--- config.mk ---
export PLATFORM = ihp-sg13g2
export DESIGN_NAME = and_gate
export DESIGN_NICKNAME = d
export VERILOG_FILES = /design/src/rtl/and_gate_pkg.sv /design/src/rtl/and_gate_popcnt.sv /design/src/rtl/and_gate.sv
export SDC_FILE = /design/constraint.sdc
export NUM_CORES = 1
export LEC_CHECK = 0
export BUFFER_PORTS_ARGS = -buffer_cell sg13g2_buf_2
export CORE_AREA = 25 25 88 91
export CTS_CLUSTER_SIZE = 6
export DETAILED_ROUTE_END_ITERATION = 7
export DIE_AREA = 0 0 113 116
export PLACE_DENSITY_LB_ADDON = 0.1
export SLEW_MARGIN = 25
export SYNTH_ARGS = -nofsm -noshare
export SYNTH_HDL_FRONTEND = slang
export SYNTH_SLANG_ARGS = --single-unit
--- constraint.sdc ---
create_clock -name clk -period 0.8 [get_ports clk]
set_input_delay 0.16 -clock clk [delete_from_list [all_inputs] [get_ports clk]]
set_output_delay 0.16 -clock clk [all_outputs]
set_load 0.05 [all_outputs]
--- src/rtl/and_gate_pkg.sv ---
// Shared constants and a reference popcount helper for the and_gate logic-op slice.
package and_gate_pkg;

  localparam int DEFAULT_WIDTH = 1;

  // Counts the ones among the low w bits of v; bits at or above w are ignored.
  function automatic int popcount(logic [63:0] v, int w);
    int n;
    n = 0;
    for (int i = 0; i < 64; i++) begin
      if (i < w && v[i]) n++;
    end
    return n;
  endfunction

endpackage

--- src/rtl/and_gate_popcnt.sv ---
// Combinational population count built as a balanced binary adder tree.
module and_gate_popcnt #(
  parameter int WIDTH = 1,
  parameter int CNT_W = $clog2(WIDTH + 1)
) (
  input  logic [WIDTH-1:0] v,
  output logic [CNT_W-1:0] cnt
);

  // Leaves are padded up to a power of two; nodes are stored heap-style, root at index 0.
  localparam int LEVELS = $clog2(WIDTH);
  localparam int LEAVES = 1 << LEVELS;
  localparam int NODES  = 2 * LEAVES - 1;

  logic [CNT_W-1:0] node [NODES];

  for (genvar i = 0; i < LEAVES; i++) begin : g_leaf
    if (i < WIDTH) begin : g_real
      assign node[LEAVES-1+i] = CNT_W'(v[i]);
    end else begin : g_pad
      assign node[LEAVES-1+i] = '0;
    end
  end

  // Every partial sum is bounded by WIDTH, so CNT_W bits never overflow.
  for (genvar j = 0; j < LEAVES - 1; j++) begin : g_add
    assign node[j] = node[2*j+1] + node[2*j+2];
  end

  assign cnt = node[0];

endmodule

--- src/rtl/and_gate.sv ---
// Bitwise AND with a zero-latency output plus a registered side-path carrying flags and popcount.
module and_gate
  import and_gate_pkg::*;
#(
  parameter int WIDTH = DEFAULT_WIDTH,
  parameter int CNT_W = $clog2(WIDTH + 1)
) (
  input  logic             clk,
  input  logic             rst,
  input  logic [WIDTH-1:0] a,
  input  logic [WIDTH-1:0] b,
  output logic [WIDTH-1:0] out,
  input  logic             in_valid,
  output logic [WIDTH-1:0] out_q,
  output logic             out_valid,
  output logic             zero_q,
  output logic             ones_q,
  output logic [CNT_W-1:0] popcnt_q
);

  logic [WIDTH-1:0] and_w;
  logic [CNT_W-1:0] pop_w;

  assign and_w = a & b;
  assign out   = and_w;

  and_gate_popcnt #(
    .WIDTH (WIDTH),
    .CNT_W (CNT_W)
  ) u_popcnt (
    .v   (and_w),
    .cnt (pop_w)
  );

  // Handshake: in_valid is a single-cycle capture strobe with no ready (never stalls);
  // out_valid is high for exactly the cycle after each sampled in_valid, data holds otherwise.
  logic [WIDTH-1:0] out_d;
  logic             zero_d;
  logic             ones_d;
  logic [CNT_W-1:0] popcnt_d;
  logic             valid_d;
  logic             valid_q;

  always_comb begin
    out_d    = out_q;
    zero_d   = zero_q;
    ones_d   = ones_q;
    popcnt_d = popcnt_q;
    valid_d  = in_valid;
    if (in_valid) begin
      out_d    = and_w;
      zero_d   = ~|and_w;
      ones_d   = &and_w;
      popcnt_d = pop_w;
    end
  end

  always_ff @(posedge clk or posedge rst) begin
    if (rst) begin
      out_q    <= '0;
      zero_q   <= 1'b0;
      ones_q   <= 1'b0;
      popcnt_q <= '0;
      valid_q  <= 1'b0;
    end else begin
      out_q    <= out_d;
      zero_q   <= zero_d;
      ones_q   <= ones_d;
      popcnt_q <= popcnt_d;
      valid_q  <= valid_d;
    end
  end

  assign out_valid = valid_q;

endmodule

* Yosys cells after proc, flatten, opt, wreduce, memory -nomap -nowiden
Index checks and enable logic that the tools add are counted.
Operators by class: bitwise operators 1, reduce and logical (&&, ||, !) cells 1
Operators with widths (number):
- 1-bit bitwise AND | 1
- 1-bit logical NOT | 1
Storage, ports and cells: input bits 5, word-level logic and storage cells 5, output and inout port bits 6, register bits after elaboration 3

* Depth between registers and ports, before layout
word-level depth 2, gate-level depth with buffers 2, mapped depth without buffers 2

* Hierarchy
From an unflattened synthesis, not the netlist that was laid out.
Unflattened totals: cells, all modules 12, area, all modules 279.4 um2
Modules (own cells, without submodules):
- and_gate | area an instance 272.2 um2, times used 1, seq. area each 196.0 um2, cells an instance 11
- and_gate_popcnt | area an instance 7.3 um2, times used 1, seq. area each 0.0 um2, cells an instance 1

* Worst setup path before layout
OpenSTA, ideal clock, no wires.
path kind reg2out, start register ones_q (netlist name), end output port out_q, arrival time 565 ps, path buffers 1, stages on the path, launching flop included 2, data required time 640 ps, slack 75 ps, path through dfrbpq_1 -> buf_1
RTL lines:
- to (decl) | line and_gate.sv:14 | output logic [WIDTH-1:0] out_q,

==> impl_metrics.yaml <==
outcome:
  status: "finished clean"
critical_path:
  crit_path_end_kind: "primary output"
  cp.depth: 1
  arrival_ns: 0.50
  critPathMaxStageDelay_ns: 0.20
  r2r_setup_slack_ns: 0.38
  cpLargestDelayFamily: "flip-flops"
  crit_type: "reg2out"
  cp_cell_sequence: "buf_2"
  reg2reg_from: "ones_q"
  r2r_cells: 1
  slowest_stage: "dfrbpq_1"
  required_ns: 0.64
  startpoint_type: "flop"
  path_max_fanout: 4
  path_buf_inv: 1
  rr_endpoint: "ones_q"
synth:
  ys_warn_count: 1
  syn_area_um2: 212
  ys_seq_elements: 3
  ys_types: 7
  ys_seq_area_frac: 0.692
  synthCells: 10
  syn_area_per_cell_um2: 21.2
  synth_nets: 15
final_layout:
  drive_gt1_frac: 0.636
  areaGrowthSynthToFinish_pct: 51.3
  final_nets: 28
  diodes: 0
clock_tree:
  clock_path_buffers: 2
  cts_sinks: 3
  htreeDepth: 1
  postCtsSetupBuffers: 0
  cts_buffers: 3
  clkSlewWorstSetupHoldPaths_ns: 0.03
  insertion_delay_ns: 0.13
  ctsResizeCount: 0
  root_buffer: "buf_2"
  cts_hold_buf: 0
  cts_tree: "built"
min_path:
  hold_start: "in_valid"
  hold_class: "in2reg"
  hold_depth: 1
  min_to: "out_valid"
routing:
  drt_wl_total_um: 650
  dr_wl_metal4_um: 0
  postRouteAntennaNets: 0
  vias_per_cell: 4.68
  dr.pass1.iters: 3
  remaining_drc_errors: 0
  first_iter_violations: 1
  vias: 103
  wl_metal2_um: 117
  avgRoutedWirePerCell_um: 29.5
  wl_metal3_um: 532
job:
  drv_cap: 0
power:
  p_leak_uw: 0.230
  power_density_mw_per_mm2: 1280
  peakVddDrop_v: 0.00208
global_routing:
  antenna_found_initial: 0
  grt_start_max_net_pins: 5
  grt_use_total: 0.00830
  grt_pass1_vias: 121
  overflow: 0
  grt_first_pass_wirelength_um: 900
timing:
  hold_ws_ns: 0.134
  layout_worst_path_cycle_share: 0.828
  rsz0062_at_grt: "false"
  fin_crit_ns: 0.662
  slew_headroom: 0.952
  setup_viol: 0
  hold_viol: 0
  setup_tns_ns: 0
  fmax_mhz: 1510
  slew_violations: 0
  tightest_slew_ns: 0.120
  skew_ns: 0
  drv_fanout: 0
floorplan:
  ios: 11
  tap-cell-count: 0
  die_h_um: 116
  fp.dieArea_mm2: 0.0131
  rows: 17
  initial_utilization: 0.0529
  core_mm2: 0.00401
  die_x_um: 113
placement:
  gp_congestion: 0.504
  buffer_ports.inserted: 10
[per-stage QoR]
stage	instances	area, um^2	total power [uW]	utilization	setup slack (ns)
detailed placement	18	288	286	0.0719	0.169
floorplan	10	212	262	-	0.0746
CTS	22	321	415	0.0801	0.125
finish	22	321	410	0.0801	0.138
global route	22	321	432	0.0801	0.0797
global placement	18	288	286	0.0719	0.174
[area by class of cell]
type	count	area (um^2)
fillers	313	3690
flip-flops and latches	3	147
repair buffers	10	90.7
multi-input cells	4	45.4
clock buffers	3	27.2
clock inverters	1	5.44
inverters	1	5.44
[synth_stat cells, drive strengths merged]
cell | instances | area share
a21oi | 1 | 0.043
and2 | 1 | 0.051
buf | 2 | 0.068
dfrbpq | 3 | 0.69
inv | 1 | 0.026
mux2 | 1 | 0.085
nor2 | 1 | 0.034
[cell families after synthesis]
| logic type | count (synthesis) | synth area share |
|---|---|---|
| multiplexers | 1 | 0.0855 |
| buffers and inverters | 3 | 0.0940 |
| AO/OA/AOI/OAI | 1 | 0.0427 |
| flip-flops | 3 | 0.692 |
| AND/OR/NAND/NOR | 2 | 0.0855 |
[placed cells by master (no fill, tap or decap)]
cell type / count
a21oi_1: 1
and2_2: 1
buf_2: 13
dfrbpq_1: 3
inv_1: 2
mux2_1: 1
nor2_1: 1
[routing by layer]
layer | track usage | vias up | part of all wire
Metal1 | - | 55 | -
Metal2 | 0.00809 | 48 | 0.18
Metal3 | 0.0232 | 0 | 0.82
Metal4 | 0 | 0 | 0
Metal5 | 0 | - | 0
[worst max-delay path by stage]
stage          startpoint  endpoint  slack [ns]
3_3_place_gp            b       out        0.17
5_1_grt            ones_q  popcnt_q        0.08
4_1_cts            ones_q    ones_q        0.12
2_1_floorplan      ones_q     out_q        0.07
3_5_place_dp            b       out        0.17
6_report           ones_q  popcnt_q        0.14
[power breakdown]
group / internal, uW / switching, uW
registers: 209 / 4.09
clock network: 76.8 / 48.6
logic: 21.3 / 49.2
[registers in the layout, summed over array words and instances, names as in the netlist]
register   cells
ones_q         1
out_valid      1
zero_q         1
No activity file was read; power rests on OpenSTA's default activity.
